`src/rtl/if_fetch_stage_pkg.sv`:
```
// rtl/if_fetch_stage_pkg.sv - shared fetch-stage state encoding and constants
package if_fetch_stage_pkg;

  // Fetch FSM states: request outstanding, instruction held, stale request being dropped
  typedef enum logic [1:0] {
    S_REQ  = 2'd0,
    S_HOLD = 2'd1,
    S_DROP = 2'd2
  } fetch_state_t;

  localparam logic [31:0] RESET_PC_DEFAULT = 32'h0000_3000;
  localparam logic [31:0] INSTR_NOP        = 32'h0000_0000;

endpackage

```
`src/rtl/if_fetch_stage.sv`:
```
// rtl/if_fetch_stage.sv - instruction fetch stage with req/ack imem handshake and redirect drop
module if_fetch_stage
  import if_fetch_stage_pkg::*;
#(
  parameter logic [31:0] RESET_PC = RESET_PC_DEFAULT,
  parameter int          ADDR_W   = 32
) (
  input  logic              clk,
  input  logic              rst,
  input  logic              PCWrite,
  input  logic              redirect_en,
  input  logic [ADDR_W-1:0] redirect_pc,
  output logic              imem_req,
  output logic [ADDR_W-1:0] imem_addr,
  input  logic              imem_ack,
  input  logic [ADDR_W-1:0] imem_rdata,
  output logic [ADDR_W-1:0] IF_PC,
  output logic [ADDR_W-1:0] IF_ins,
  output logic              IF_valid,
  output logic              IFflush
);

  fetch_state_t      r_state;
  logic [ADDR_W-1:0] r_req_addr;
  logic [ADDR_W-1:0] r_pend_pc;
  logic [ADDR_W-1:0] r_if_pc;
  logic [ADDR_W-1:0] r_if_ins;
  logic              r_if_valid;

  logic [ADDR_W-1:0] w_target;
  logic [ADDR_W-1:0] w_seq_pc;

  // Redirect target is word aligned; sequential next address wraps naturally at 2^32
  always_comb begin
    w_target = redirect_pc & ~{{(ADDR_W-2){1'b0}}, 2'b11};
    w_seq_pc = r_req_addr + {{(ADDR_W-3){1'b0}}, 3'd4};
  end

  // Request and flush are suppressed while reset is asserted
  always_comb begin
    imem_req  = ((r_state == S_REQ) || (r_state == S_DROP)) && !rst;
    imem_addr = r_req_addr;
    IFflush   = redirect_en && !rst;
    IF_PC     = r_if_pc;
    IF_ins    = r_if_ins;
    IF_valid  = r_if_valid;
  end

  // Fetch FSM: redirect beats ack and PCWrite; the address stays put while a request is unacked
  always_ff @(posedge clk) begin
    if (rst) begin
      r_state    <= S_REQ;
      r_req_addr <= RESET_PC;
      r_pend_pc  <= RESET_PC;
      r_if_pc    <= RESET_PC;
      r_if_ins   <= INSTR_NOP;
      r_if_valid <= 1'b0;
    end else begin
      case (r_state)
        S_REQ: begin
          if (redirect_en) begin
            r_if_valid <= 1'b0;
            if (imem_ack) begin
              r_req_addr <= w_target;
            end else begin
              r_pend_pc <= w_target;
              r_state   <= S_DROP;
            end
          end else if (imem_ack) begin
            r_if_ins   <= imem_rdata;
            r_if_pc    <= r_req_addr;
            r_if_valid <= 1'b1;
            r_state    <= S_HOLD;
          end
        end
        S_HOLD: begin
          if (redirect_en) begin
            r_if_valid <= 1'b0;
            r_req_addr <= w_target;
            r_state    <= S_REQ;
          end else if (PCWrite) begin
            r_if_valid <= 1'b0;
            r_req_addr <= w_seq_pc;
            r_state    <= S_REQ;
          end
        end
        S_DROP: begin
          r_if_valid <= 1'b0;
          if (redirect_en) begin
            r_pend_pc <= w_target;
            if (imem_ack) begin
              r_req_addr <= w_target;
              r_state    <= S_REQ;
            end
          end else if (imem_ack) begin
            r_req_addr <= r_pend_pc;
            r_state    <= S_REQ;
          end
        end
        default: begin
          r_state    <= S_REQ;
          r_if_valid <= 1'b0;
        end
      endcase
    end
  end

endmodule

```
`config.mk`:
```
export PLATFORM = ihp-sg13g2
export DESIGN_NAME = if_fetch_stage
export DESIGN_NICKNAME = d
export VERILOG_FILES = /design/src/rtl/if_fetch_stage_pkg.sv /design/src/rtl/if_fetch_stage.sv
export SDC_FILE = /design/constraint.sdc
export NUM_CORES = 1
export LEC_CHECK = 0
export ABC_AREA = 1
export BUFFER_PORTS_ARGS = -buffer_cell sg13g2_buf_2
export CORE_MARGIN = 22
export CORE_UTILIZATION = 55
export CTS_BUF_LIST = sg13g2_buf_2 sg13g2_buf_4 sg13g2_buf_8
export DETAILED_ROUTE_END_ITERATION = 8
export PLACE_DENSITY_LB_ADDON = 0.2
export SKIP_LAST_GASP = 1
export SLEW_MARGIN = 20
export SYNTH_ARGS = -nofsm -noshare
export SYNTH_HDL_FRONTEND = slang
export SYNTH_SLANG_ARGS = --single-unit
```
`constraint.sdc`:
```
create_clock -name clk -period 2.5 [get_ports clk]
set_input_delay 0.5 -clock clk [delete_from_list [all_inputs] [get_ports clk]]
set_output_delay 0.5 -clock clk [all_outputs]
set_load 0.005 [all_outputs]
```
# After elaboration in Yosys (flattened, before gate mapping)
# Cells that the tools add are included.
# totals
reg_bits	131
in_bits	69
out_inout_bits	99
wordCells	53
# classes
addsub	1
n_eq_ne	10
mux	23
bitwise_logic	1
n_reduce_logical	12
# op_table
cell	n
$mux 32	9
$pmux 32 s3	1
$pmux 32 s2	1
$add 32x3->32 const B	1
$mux 2	6
$ne 3x3->1 const B	4
$reduce_and 4->1	3
$ne 2x2->1 const B	4
$pmux 2 s3	1
$mux 1	4
$reduce_and 3->1	1
$reduce_bool 3->1	1
$eq 2x1->1 const B	1
$eq 2x2->1 const B	1
$logic_and 1x1->1	2
$logic_not 2->1	1
$pmux 1 s2	1
$reduce_and 2->1	1
$reduce_bool 2->1	1
$logic_not 1->1	1
$logic_or 1x1->1	1
$not 1->1	1

# Longest topological paths before layout
# Gate-level depths: netlist of run 1.
# logic_depth
word_depth	4
depth_mapped	16
ltp_nobuf	16

# Least setup slack after synthesis of run 1
# Ideal clock, no wire load.
# synth_timing
kind	register to register
start	register r_req_addr[3] (netlist: imem_addr[3])
end	register r_req_addr[31] (netlist: imem_addr[31])
setup_time_ps	124
arrival_ps	1994
t_required_ps	2376
path_slack_ps	383
stages_incl_launch_ff	15
n_path_buf	0
synth_period_minus_slack_ps	2117
path_cell_list	dfrbpq_1 nand2_2 nor3_2 nand4_1 nor3_2 nand4_1 nor3_2 nand4_1 nor3_2 nand3_1 nor3_2 nand3_1 xnor2_1 nand2_1 a21oi_1
# synth_via
elab_chain_cells	4
# synth_lines
item	line	text
from (decl)	if_fetch_stage.sv:24	logic [ADDR_W-1:0] r_req_addr;
from (signal assigned)	if_fetch_stage.sv:64	r_req_addr <= w_target;
from (signal assigned)	if_fetch_stage.sv:79	r_req_addr <= w_target;
from (signal assigned)	if_fetch_stage.sv:83	r_req_addr <= w_seq_pc;
$add 32x3->32	if_fetch_stage.sv:36	w_seq_pc = r_req_addr + {{(ADDR_W-3){1'b0}}, 3'd4};
$mux 32	if_fetch_stage.sv:81	end else if (PCWrite) begin
$mux 32	if_fetch_stage.sv:77	if (redirect_en) begin
$pmux 32 s3	if_fetch_stage.sv:59	case (r_state)
# No other way between the ends. The select of a mux whose other input is x is not followed.
# A chain may end at the register's enable or synchronous reset.

# Final worst setup path of run 1
# layout_timing
start	register r_req_addr[2] (netlist: imem_addr[2])
end	register r_req_addr[30] (netlist: imem_addr[30])
# The elaborated chain is that of the path after synthesis.

==> flow_metrics.py, run 1 <==
metrics = {
    "synth": {
        "synthCells": 719,
        "synthDistinctLibCells": 25,
        "yosys_warnings": 1,
        "ys_seq_area_share_pct": 55.7,
        "syn-cell-area_sq_um": 11300,
        "synthTopCellsByArea": "dfrbpq_1 56%, o21ai_1 9.8%, a21oi_1 9.2%, inv_1 5.7%, a221oi_1 4.2%",
        "synth_seq_cells": 129,
        "synth_top_area_cell": "dfrbpq_1",
        "synth_top_area_share_pct": 55.7,
        "syn_area_per_cell_sq_um": 15.8,
    },
    "routing": {
        "vias": 6064,
        "viasPerCell": 5.51,
        "firstDrtPassIters": 5,
        "antenna_left": 0,
        "drt_iter0_markers": 298,
        "drc_errors": 0,
        "wl_um": 26800,
        "routedWlPerCell_um": 24.4,
    },
    "die": {
        "die_h_um": 188,
        "io_pins": 168,
        "initial_core_util_pct": 56.5,
        "core_area_sq_um": 20100,
        "die_area_sq_um": 35200,
        "die_w_um": 188,
        "rows": 37,
        "taps": 0,
    },
    "power": {
        "p_leak_uw": 0.403,
        "vdd_ir_drop_max_v": 0.0138,
        "power_density_nw_per_um2": 370,
    },
    "worst_setup_path": {
        "crit_path_max_incr_delay_ns": 0.21,
        "endpoint": "imem_addr[30]",
        "worstPathRequired_ns": 2.67,
        "cp-startpoint": "imem_addr[2]",
        "crit_type": "register to register",
        "rr_worst_depth": 16,
        "path_cells": "nand2_2, nor3_2, nand4_1, nor3_2, nand4_1, nor3_2, nand4_1, nor3_2, nand3_1, nor3_2, nand2_1, nand2_1, nand3_1, nand2_1, nand2_2, a21oi_2",
        "start_kind": "register",
        "cp-end-kind": "register",
        "regToRegSetupSlack_ns": 0.09,
        "cp_slowest_cell": "dfrbpq_2",
        "worst_ep_arrival_time_ns": 2.58,
        "r2r-end": "imem_addr[30]",
        "crit_path_frequent_cell": "nor3_2",
        "crit_fanout": 5,
        "worstReg2RegStart": "imem_addr[2]",
    },
    "global_routing": {
        "grt_max_degree": 17,
        "grt_overflow": 0,
        "grt_pass1_wl_um": 41300,
        "grt_pass1_vias": 6103,
        "track_usage_pct": 10.1,
        "grt_antenna_before_repair": 0,
    },
    "clock_tree": {
        "clkSinkCount": 129,
        "cts_made_buffers": 49,
        "cts-root-buf": "buf_8",
        "clk_latency_ns": 0.30,
        "ctsHoldBuffers": 0,
        "tritoncts": "built",
        "htree_levels": 5,
        "clockBufferDepth": 3,
        "path_clk_slew_ns": 0.02,
    },
    "timing": {
        "whs_ns": 0.283,
        "setup_tns_ns": 0,
        "relSlewSlack_pct": 89.0,
        "report.final.slew_viol_count": 0,
        "finalCriticalPeriod_ns": 2.41,
        "final.setup_skew_ns": 0.00576,
        "finalHoldViolCount": 0,
        "max_freq_mhz": 415,
        "fin_crit_sh_pct": 96.4,
        "worst_pin_slew_ns": 0.275,
        "setup_viol_count_final": 0,
        "drv_fanout": 1,
    },
    "layout": {
        "drive_gt1_share_pct": 20.9,
        "nets": 1170,
        "finalInstanceArea_sq_um": 15200,
        "fillers": 919,
        "areaGrowthSynthToFinish_pct": 33.7,
        "final_cell_mix": "170 x buf_2, 129 x tiehi, 128 x dfrbpq_1, 123 x o21ai_1, 120 x inv_1",
        "final_common_cell": "buf_2",
        "antenna_cells": 0,
    },
    "status": {
        "status": "finished with violations",
        "violations": "fanout limit",
    },
    "placed_design": {
        "io_buffers": 165,
        "place_area_sq_um": 13900,
        "gp_congestion": 0.563,
        "hpwlAfterDp_um": 20700,
    },
    "hold_path": {
        "hp-start": "IF_ins[1]",
        "hold_class": "register to register",
    },
    "run": {
        "maxCapViolations": 0,
    },
}
-- critical path, delay by kind of cell, from the launching register on --
| kind | cells | cell delay [ns] |
|---|---|---|
| flip-flops | 1 | 0.21 |
| AO/OA/AOI/OAI | 1 | 0.06 |
| AND/OR/NAND/NOR | 15 | 2.02 |
-- how the worst min path moves through the flow --
stage                          to  slack (ns)  cells past startpoint
floorplan            r_pend_pc[4]        0.27                      2
global placement       IF_ins[31]        0.27                      2
detailed placement     IF_ins[31]        0.28                      2
CTS                    IF_ins[31]        0.29                      2
global route        r_pend_pc[22]        0.30                      2
finish                  IF_ins[1]        0.28                      2
-- synth_stat cells, drive strengths merged --
master and instances:
and2 1, tiehi 1, a21o 4, a22oi 13, nand2 42, inv 121
a21oi 116, nor2 27, nor3 10, nand2b 9, nor2b 2, nand4 4
a221oi 33, buf 51, o21ai 123, dfrbpq 129, nand3 31, nor4 1
xnor2 1
-- sequential cells by signal, indices dropped and copies added (netlist names) --
name / count
r_state: 2
IF_PC: 32
r_pend_pc: 30
imem_addr: 32
IF_valid: 1
IF_ins: 32
-- cell type report --
type,instances,area (sq um),area share (%)
clock buffers,49,1160,7.62
clock inverters,1,5.44,0.0359
inverters,121,662,4.36
multi-input cells,417,3940,26.0
flip-flops and latches,129,6320,41.7
tie cells,129,936,6.17
repair buffers,254,2150,14.2
-- metal layers --
layer / wire (um) / vias to the layer above / global-route usage [%]
Metal1: - / 3208 / -
Metal2: 14300 / 2697 / 25.4
Metal3: 11700 / 155 / 15.9
Metal4: 734 / 4 / 0.0126
Metal5: 21 / - / 0
-- per-stage QoR --
stage	util, %	total power [uW]	setup WS [ns]	instances
after floorplan	-	3290	0.383	847
after global placement	69.4	3500	0.278	1038
after detailed placement	69.4	3520	0.207	1038
after CTS	75.1	5630	0.170	1088
after global routing	75.6	5800	-0.0651	1100
final	75.6	5620	0.0888	1100
-- timing repair --
item | 4_1_cts | 5_1_grt
resized for setup | 0 | 1
setup buffers | 0 | 12
setup endpoints to repair | 0 | 5
-- power by group --
group,total [uW],switching [uW],internal (uW)
combinational,467,285,182
sequential,3040,62.5,2980
clock,2110,678,1430
total,5620,1030,4590
-- cells by family (layout without fill, tap and decap cells) --
kind of cell	Yosys count	after routing	share of synthesized area [%]
compound gates	289	289	25.1
buf+inv	172	425	9.50
flops	129	129	55.7
simple gates	127	127	9.52
other cells	1	129	0.0640
xor+xnor	1	1	0.128
Power figures use the tool's default switching activity.
==> inputs of run 2 (changes only) <==
ABC_AREA = unset   (was 1)
CORE_UTILIZATION = 56   (was 55)
==> flow_metrics.py, run 2 <==
metrics = {
    "synth": {
        "synth_top_area_cell": "dfrbpq_1",
        "synth_comb_area_leader": "simple AND/OR/NAND/NOR gates",
        "synth_mux_area_share_pct": 0.436,
        "synth_seq_cells": 129,
        "syn-cell-area_sq_um": 12500,
        "synth_xor_area_share_pct": 0,
        "synthTopCellsByArea": "dfrbpq_1 51%, nand2_1 13%, a21oi_1 8.5%, buf_1 3.7%, a221oi_1 3.1%",
        "synth_most_common_cell": "nand2_1",
        "syn_area_per_cell_sq_um": 15.1,
        "yosys_warnings": 1,
        "ys_seq_area_share_pct": 50.6,
        "post_synth_and_or_nand_nor_area_fraction_pct": 25.3,
        "synth-compound-area-share_pct": 17.8,
        "synthCells": 825,
        "synthDistinctLibCells": 27,
        "synth_top_area_share_pct": 50.6,
        "synth_top_flop_cell": "dfrbpq_1",
        "synth.top_cells.by_count": "224 x nand2_1, 129 x dfrbpq_1, 117 x a21oi_1, 64 x buf_1, 33 x o21ai_1",
    },
    "clock_tree": {
        "cts-root-buf": "buf_8",
        "tritoncts": "built",
        "cts_made_buffers": 49,
        "ctsHoldBuffers": 0,
        "path_clk_slew_ns": 0.02,
        "clkSinkCount": 129,
        "htree_levels": 5,
        "clk_latency_ns": 0.30,
        "postCtsSetupBuffers": 0,
        "clockBufferDepth": 3,
        "cts_resized": 0,
    },
    "placed_design": {
        "gp_congestion": 0.539,
        "dp_cells": 1133,
        "io_buffers": 165,
        "hpwlAfterDp_um": 24100,
    },
    "power": {
        "p_seq_share_pct": 53.9,
        "comb_power_share_pct": 7.9,
        "p_leak_uw": 0.449,
        "clkPwrFrac_pct": 38.2,
        "vdd_ir_drop_max_v": 0.00779,
        "switching_share_pct": 18.3,
        "power_density_nw_per_um2": 343,
        "p_int_uw": 4520,
        "p_sw_uw": 1010,
    },
    "worst_setup_path": {
        "worst_ep_arrival_time_ns": 1.99,
        "cp-end-kind": "register",
        "path_cells": "nand3_1, nor4_1, buf_1, nand4_1, and4_1, o21ai_1",
        "crit_fanout": 7,
        "crit_path_max_incr_delay_ns": 0.47,
        "crit_type": "register to register",
        "crit_buf_inv": 1,
        "worstPathRequired_ns": 2.66,
        "cp_slowest_cell": "nor4_1",
        "start_kind": "register",
        "path_delay_family": "simple AND/OR/NAND/NOR gates",
    },
    "timing": {
        "fin_crit_sh_pct": 73.4,
        "rsz0062_at_grt": "false",
        "final.setup_skew_ns": 0.00924,
        "setup_viol_count_final": 0,
        "max_freq_mhz": 545,
        "report.final.slew_viol_count": 0,
        "relSlewSlack_pct": 79.5,
        "worst_pin_slew_ns": 0.514,
        "finalCriticalPeriod_ns": 1.84,
        "drv_fanout": 1,
        "finalHoldViolCount": 0,
        "setup_tns_ns": 0,
    },
    "die": {
        "die_w_um": 193,
        "die_h_um": 193,
        "io_pins": 168,
        "initial_core_util_pct": 56.8,
        "rows": 39,
        "taps": 0,
        "core_area_sq_um": 22000,
        "die_area_sq_um": 37400,
    },
    "global_routing": {
        "grt_pass1_vias": 6915,
        "track_usage_pct": 10.9,
        "grt_max_degree": 17,
        "grt_pass1_wl_um": 45900,
        "grt_overflow": 0,
        "grt_antenna_before_repair": 0,
    },
    "layout": {
        "nets": 1253,
        "final_cell_mix": "224 x nand2_1, 169 x buf_2, 129 x dfrbpq_1, 129 x tiehi, 117 x a21oi_1",
        "antenna_cells": 0,
        "drive_gt1_share_pct": 18.5,
        "areaGrowthSynthToFinish_pct": 29.1,
        "final_common_cell": "nand2_1",
        "fillers": 1082,
        "instances_no_fill": 1183,
    },
    "status": {
        "violations": "fanout limit",
        "status": "finished with violations",
    },
    "hold_path": {
        "hold_class": "register to register",
    },
    "routing": {
        "drc_errors": 0,
        "antenna_left": 0,
        "drt_iter0_markers": 441,
        "viasPerCell": 5.82,
        "firstDrtPassIters": 5,
        "routedWlPerCell_um": 26.0,
        "wl_um": 30800,
        "vias": 6881,
    },
    "run": {
        "maxCapViolations": 0,
    },
}
run 2: cell count changes after synthesis, moves of 7 or more:
cell / delta
buf_2: +7
nand2_1: +184
a21o_1: +20
buf_1: +20
o21ai_1: -90
and2_1: +23
nor2_1: -10
inv_1: -96
nand4_1: +11
nand3_1: -8
and3_1: +15
nor4_1: +17
nor3_1: +12
run 2: metal layers:
metal | wire length, um | up-vias | track usage [%]
Metal5 | 47 | - | 0
Metal4 | 1200 | 4 | 0.353
Metal3 | 14400 | 206 | 17.8
Metal2 | 15200 | 3129 | 26.5
Metal1 | - | 3542 | -
run 2: worst paths after layout:
kind	start	end	slack (ns)	cells after the start
max reg2reg	imem_addr[12]	imem_addr[24]	0.66	6
max	imem_addr[12]	imem_addr[24]	0.66	6
min reg2reg	imem_addr[0]	imem_addr[0]	0.29	1
min	imem_addr[0]	imem_addr[0]	0.29	1
run 2: power groups by stage:
| stage | Sequential (uW) | Clock (uW) | Combinational (uW) |
|---|---|---|---|
| 6_report | 2980 | 2120 | 437 |
| 5_1_grt | 2990 | 2230 | 485 |
| 4_1_cts | 2980 | 2120 | 430 |
| 3_5_place_dp | 3000 | 0 | 426 |
| 3_3_place_gp | 3000 | 0 | 418 |
| 2_1_floorplan | 2980 | 0 | 252 |
run 2: cell families (layout without fill, tap and decap cells):
kind of cell | count (synthesis) | after routing
other | 1 | 129
AOI/OAI and AO/OA | 216 | 216
DFF | 129 | 129
buffers and inverters | 98 | 328
and+or+nand+nor | 378 | 378
muxes | 3 | 3
run 2: area by class of cell:
| class | count | area (sq um) | share of cell area, % |
|---|---|---|---|
| Clock inverter | 1 | 5.44 | 0.0337 |
| Clock buffer | 49 | 1160 | 7.16 |
| Inverter | 23 | 125 | 0.776 |
| Tie cell | 129 | 936 | 5.80 |
| Sequential cell | 129 | 6320 | 39.2 |
| Multi-Input combinational cell | 597 | 5440 | 33.7 |
| Timing Repair Buffer | 255 | 2160 | 13.4 |
run 2: metrics by stage:
stage / setup slack [ns] / hold slack, ns / total power [uW] / utilization (%) / instance area, sq um
floorplan: 0.983 / 0.273 / 3230 / - / 13400
global placement: 0.571 / 0.284 / 3420 / 68.0 / 15000
detailed placement: 0.525 / 0.284 / 3430 / 68.0 / 15000
CTS: 0.751 / 0.291 / 5530 / 73.3 / 16100
global route: 0.576 / 0.302 / 5700 / 73.3 / 16100
finish: 0.665 / 0.286 / 5530 / 73.3 / 16100
==> inputs of run 3 (changes only) <==
ABC_AREA = 1   (was unset)
CORE_UTILIZATION = 55   (was 56)
clock period = 1.9 ns   (was 2.5 ns; I/O delays follow)
==> flow_metrics.py, run 3 (synthesized netlist as in run 1, its figures left out) <==
metrics = {
    "routing": {
        "antenna_left": 0,
        "wl_metal2_um": 15200,
        "wl_um": 28500,
        "metal3RoutedLength_um": 12000,
        "drc_errors": 0,
        "viasPerCell": 5.52,
        "topRoutingLayerUsed": "Metal5",
        "firstDrtPassIters": 4,
        "routedWlPerCell_um": 24.9,
        "vias": 6317,
        "dr_wl_metal4_um": 1270,
        "drt_iter0_markers": 353,
    },
    "clock_tree": {
        "tritoncts": "built",
        "path_clk_slew_ns": 0.02,
        "cts_made_buffers": 49,
        "clockBufferDepth": 3,
        "clk_latency_ns": 0.30,
        "cts-root-buf": "buf_8",
        "ctsHoldBuffers": 0,
        "htree_levels": 5,
        "clkSinkCount": 129,
    },
    "timing": {
        "max_freq_mhz": 461,
        "fin_crit_sh_pct": 114,
        "finalCriticalPeriod_ns": 2.17,
        "setup_viol_count_final": 9,
        "layout_setup_ws_ns": -0.270,
        "relSlewSlack_pct": 84.0,
        "rsz0062_at_grt": "true",
        "worst_pin_slew_ns": 0.401,
        "report.final.slew_viol_count": 0,
        "final.setup_skew_ns": 0.0112,
        "drv_fanout": 1,
        "finalHoldViolCount": 0,
    },
    "placed_design": {
        "dp_cells": 1065,
        "io_buffers": 165,
        "hpwlAfterDp_um": 20700,
        "gp_congestion": 0.575,
        "place_area_sq_um": 14100,
        "place_ws_ns": -0.240,
    },
    "worst_setup_path": {
        "cp-end-kind": "register",
        "crit_buf_inv": 2,
        "worstPathRequired_ns": 2.07,
        "start_kind": "register",
        "worstReg2RegStart": "imem_addr[2]",
        "worst_ep_arrival_time_ns": 2.34,
        "crit_type": "register to register",
        "crit_fanout": 5,
        "crit_path_frequent_cell": "nor3_2",
        "cp-startpoint": "imem_addr[2]",
        "cp_slowest_cell": "dfrbpq_2",
        "crit_path_max_incr_delay_ns": 0.19,
        "path_cells": "nand2_2, nor3_2, buf_1, nand4_1, nor3_2, nand4_1, buf_2, nor3_2, nand4_1, nor3_2, nand3_1, nor3_2, nand3_1, xnor2_1, nand2_1, a21oi_1",
        "path_delay_family": "simple AND/OR/NAND/NOR gates",
    },
    "global_routing": {
        "grt_max_degree": 17,
        "grt_overflow": 0,
        "track_usage_pct": 10.8,
        "grt_pass1_vias": 6341,
        "grt_antenna_before_repair": 0,
        "grt_pass1_wl_um": 43700,
    },
    "power": {
        "p_leak_uw": 0.386,
        "vdd_ir_drop_max_v": 0.00640,
        "power_density_nw_per_um2": 480,
    },
    "layout": {
        "fillers": 899,
        "final_cell_mix": "172 x buf_2, 129 x tiehi, 126 x dfrbpq_1, 126 x buf_1, 123 x o21ai_1",
        "final_common_cell": "buf_2",
        "areaGrowthSynthToFinish_pct": 37.0,
        "antenna_cells": 0,
        "drive_gt1_share_pct": 21.6,
        "nets": 1212,
        "instances_no_fill": 1144,
        "finalInstanceArea_sq_um": 15500,
    },
    "die": {
        "core_area_sq_um": 20100,
        "io_pins": 168,
        "taps": 0,
        "initial_core_util_pct": 56.5,
        "rows": 37,
        "die_w_um": 188,
        "die_area_sq_um": 35200,
        "die_h_um": 188,
    },
    "hold_path": {
        "hp-start": "redirect_pc[19]",
        "hold_class": "primary input to register",
    },
    "run": {
        "maxCapViolations": 0,
    },
    "status": {
        "violations": "fanout limit, setup timing",
        "status": "finished with violations",
    },
}
## run 3: changes by cell type in the layout (fill, tap and decap cells not counted), sizes merged, moves of 15 or more
cell / previous run / this run
a21o: 24 / 4
nor4: 19 / 1
buf: 304 / 347
inv: 24 / 122
nand2: 224 / 42
o21ai: 33 / 123
and2: 24 / 1
and3: 15 / 0
## run 3: through the flow
stage,utilization (%),hold slack (ns),TNS (ns),total power [uW]
2_1_floorplan,-,0.269,-0.802,4330
3_3_place_gp,70.3,0.274,-0.557,4620
3_5_place_dp,70.3,0.278,-1.17,4640
4_1_cts,77.3,0.244,-1.04,7440
5_1_grt,77.4,0.245,-3.44,7710
6_report,77.4,0.260,-1.76,7470
## run 3: layer usage
metal   vias up  track usage (%)
Metal2     2807             28.3
Metal3      202             16.2
Metal5        -                0
Metal1     3306                -
Metal4        2            0.264
## run 3: path summary, 6_finish.rpt
path	endpoint	slack [ns]	cells after the start
worst max-delay path	imem_addr[31]	-0.27	16
worst min-delay path	r_pend_pc[19]	0.26	3
worst max register to register	imem_addr[31]	-0.27	16
worst min register to register	IF_ins[19]	0.28	2
## run 3: cell type report
cell class | count | area [sq um] | share of cell area [%]
sequential | 129 | 6330 | 40.7
multi-input combinational | 417 | 3980 | 25.6
timing repair buffer | 296 | 2460 | 15.8
clock buffer | 51 | 1170 | 7.55
tie | 129 | 936 | 6.02
inverter | 121 | 668 | 4.30
clock inverter | 1 | 5.44 | 0.0350
## run 3: what timing repair did
action	4_1_cts	5_1_grt
endpoints found under the hold margin	0	0
gates resized for setup	7	10
pin swaps	6	8
setup buffers	30	11
endpoints found under the setup margin	7	13
## run 3: tightest hold or removal path: cells and delay by family
family | cells | cell delay (ns)
AO/OA/AOI/OAI | 1 | 0.05
buffers and inverters | 2 | 0.09
## run 3: power by group
part / total [uW] / switching (uW) / internal, uW
combinational: 641 / 392 / 249
clock: 2830 / 927 / 1900
sequential: 4000 / 78.2 / 3920
total: 7470 / 1400 / 6070
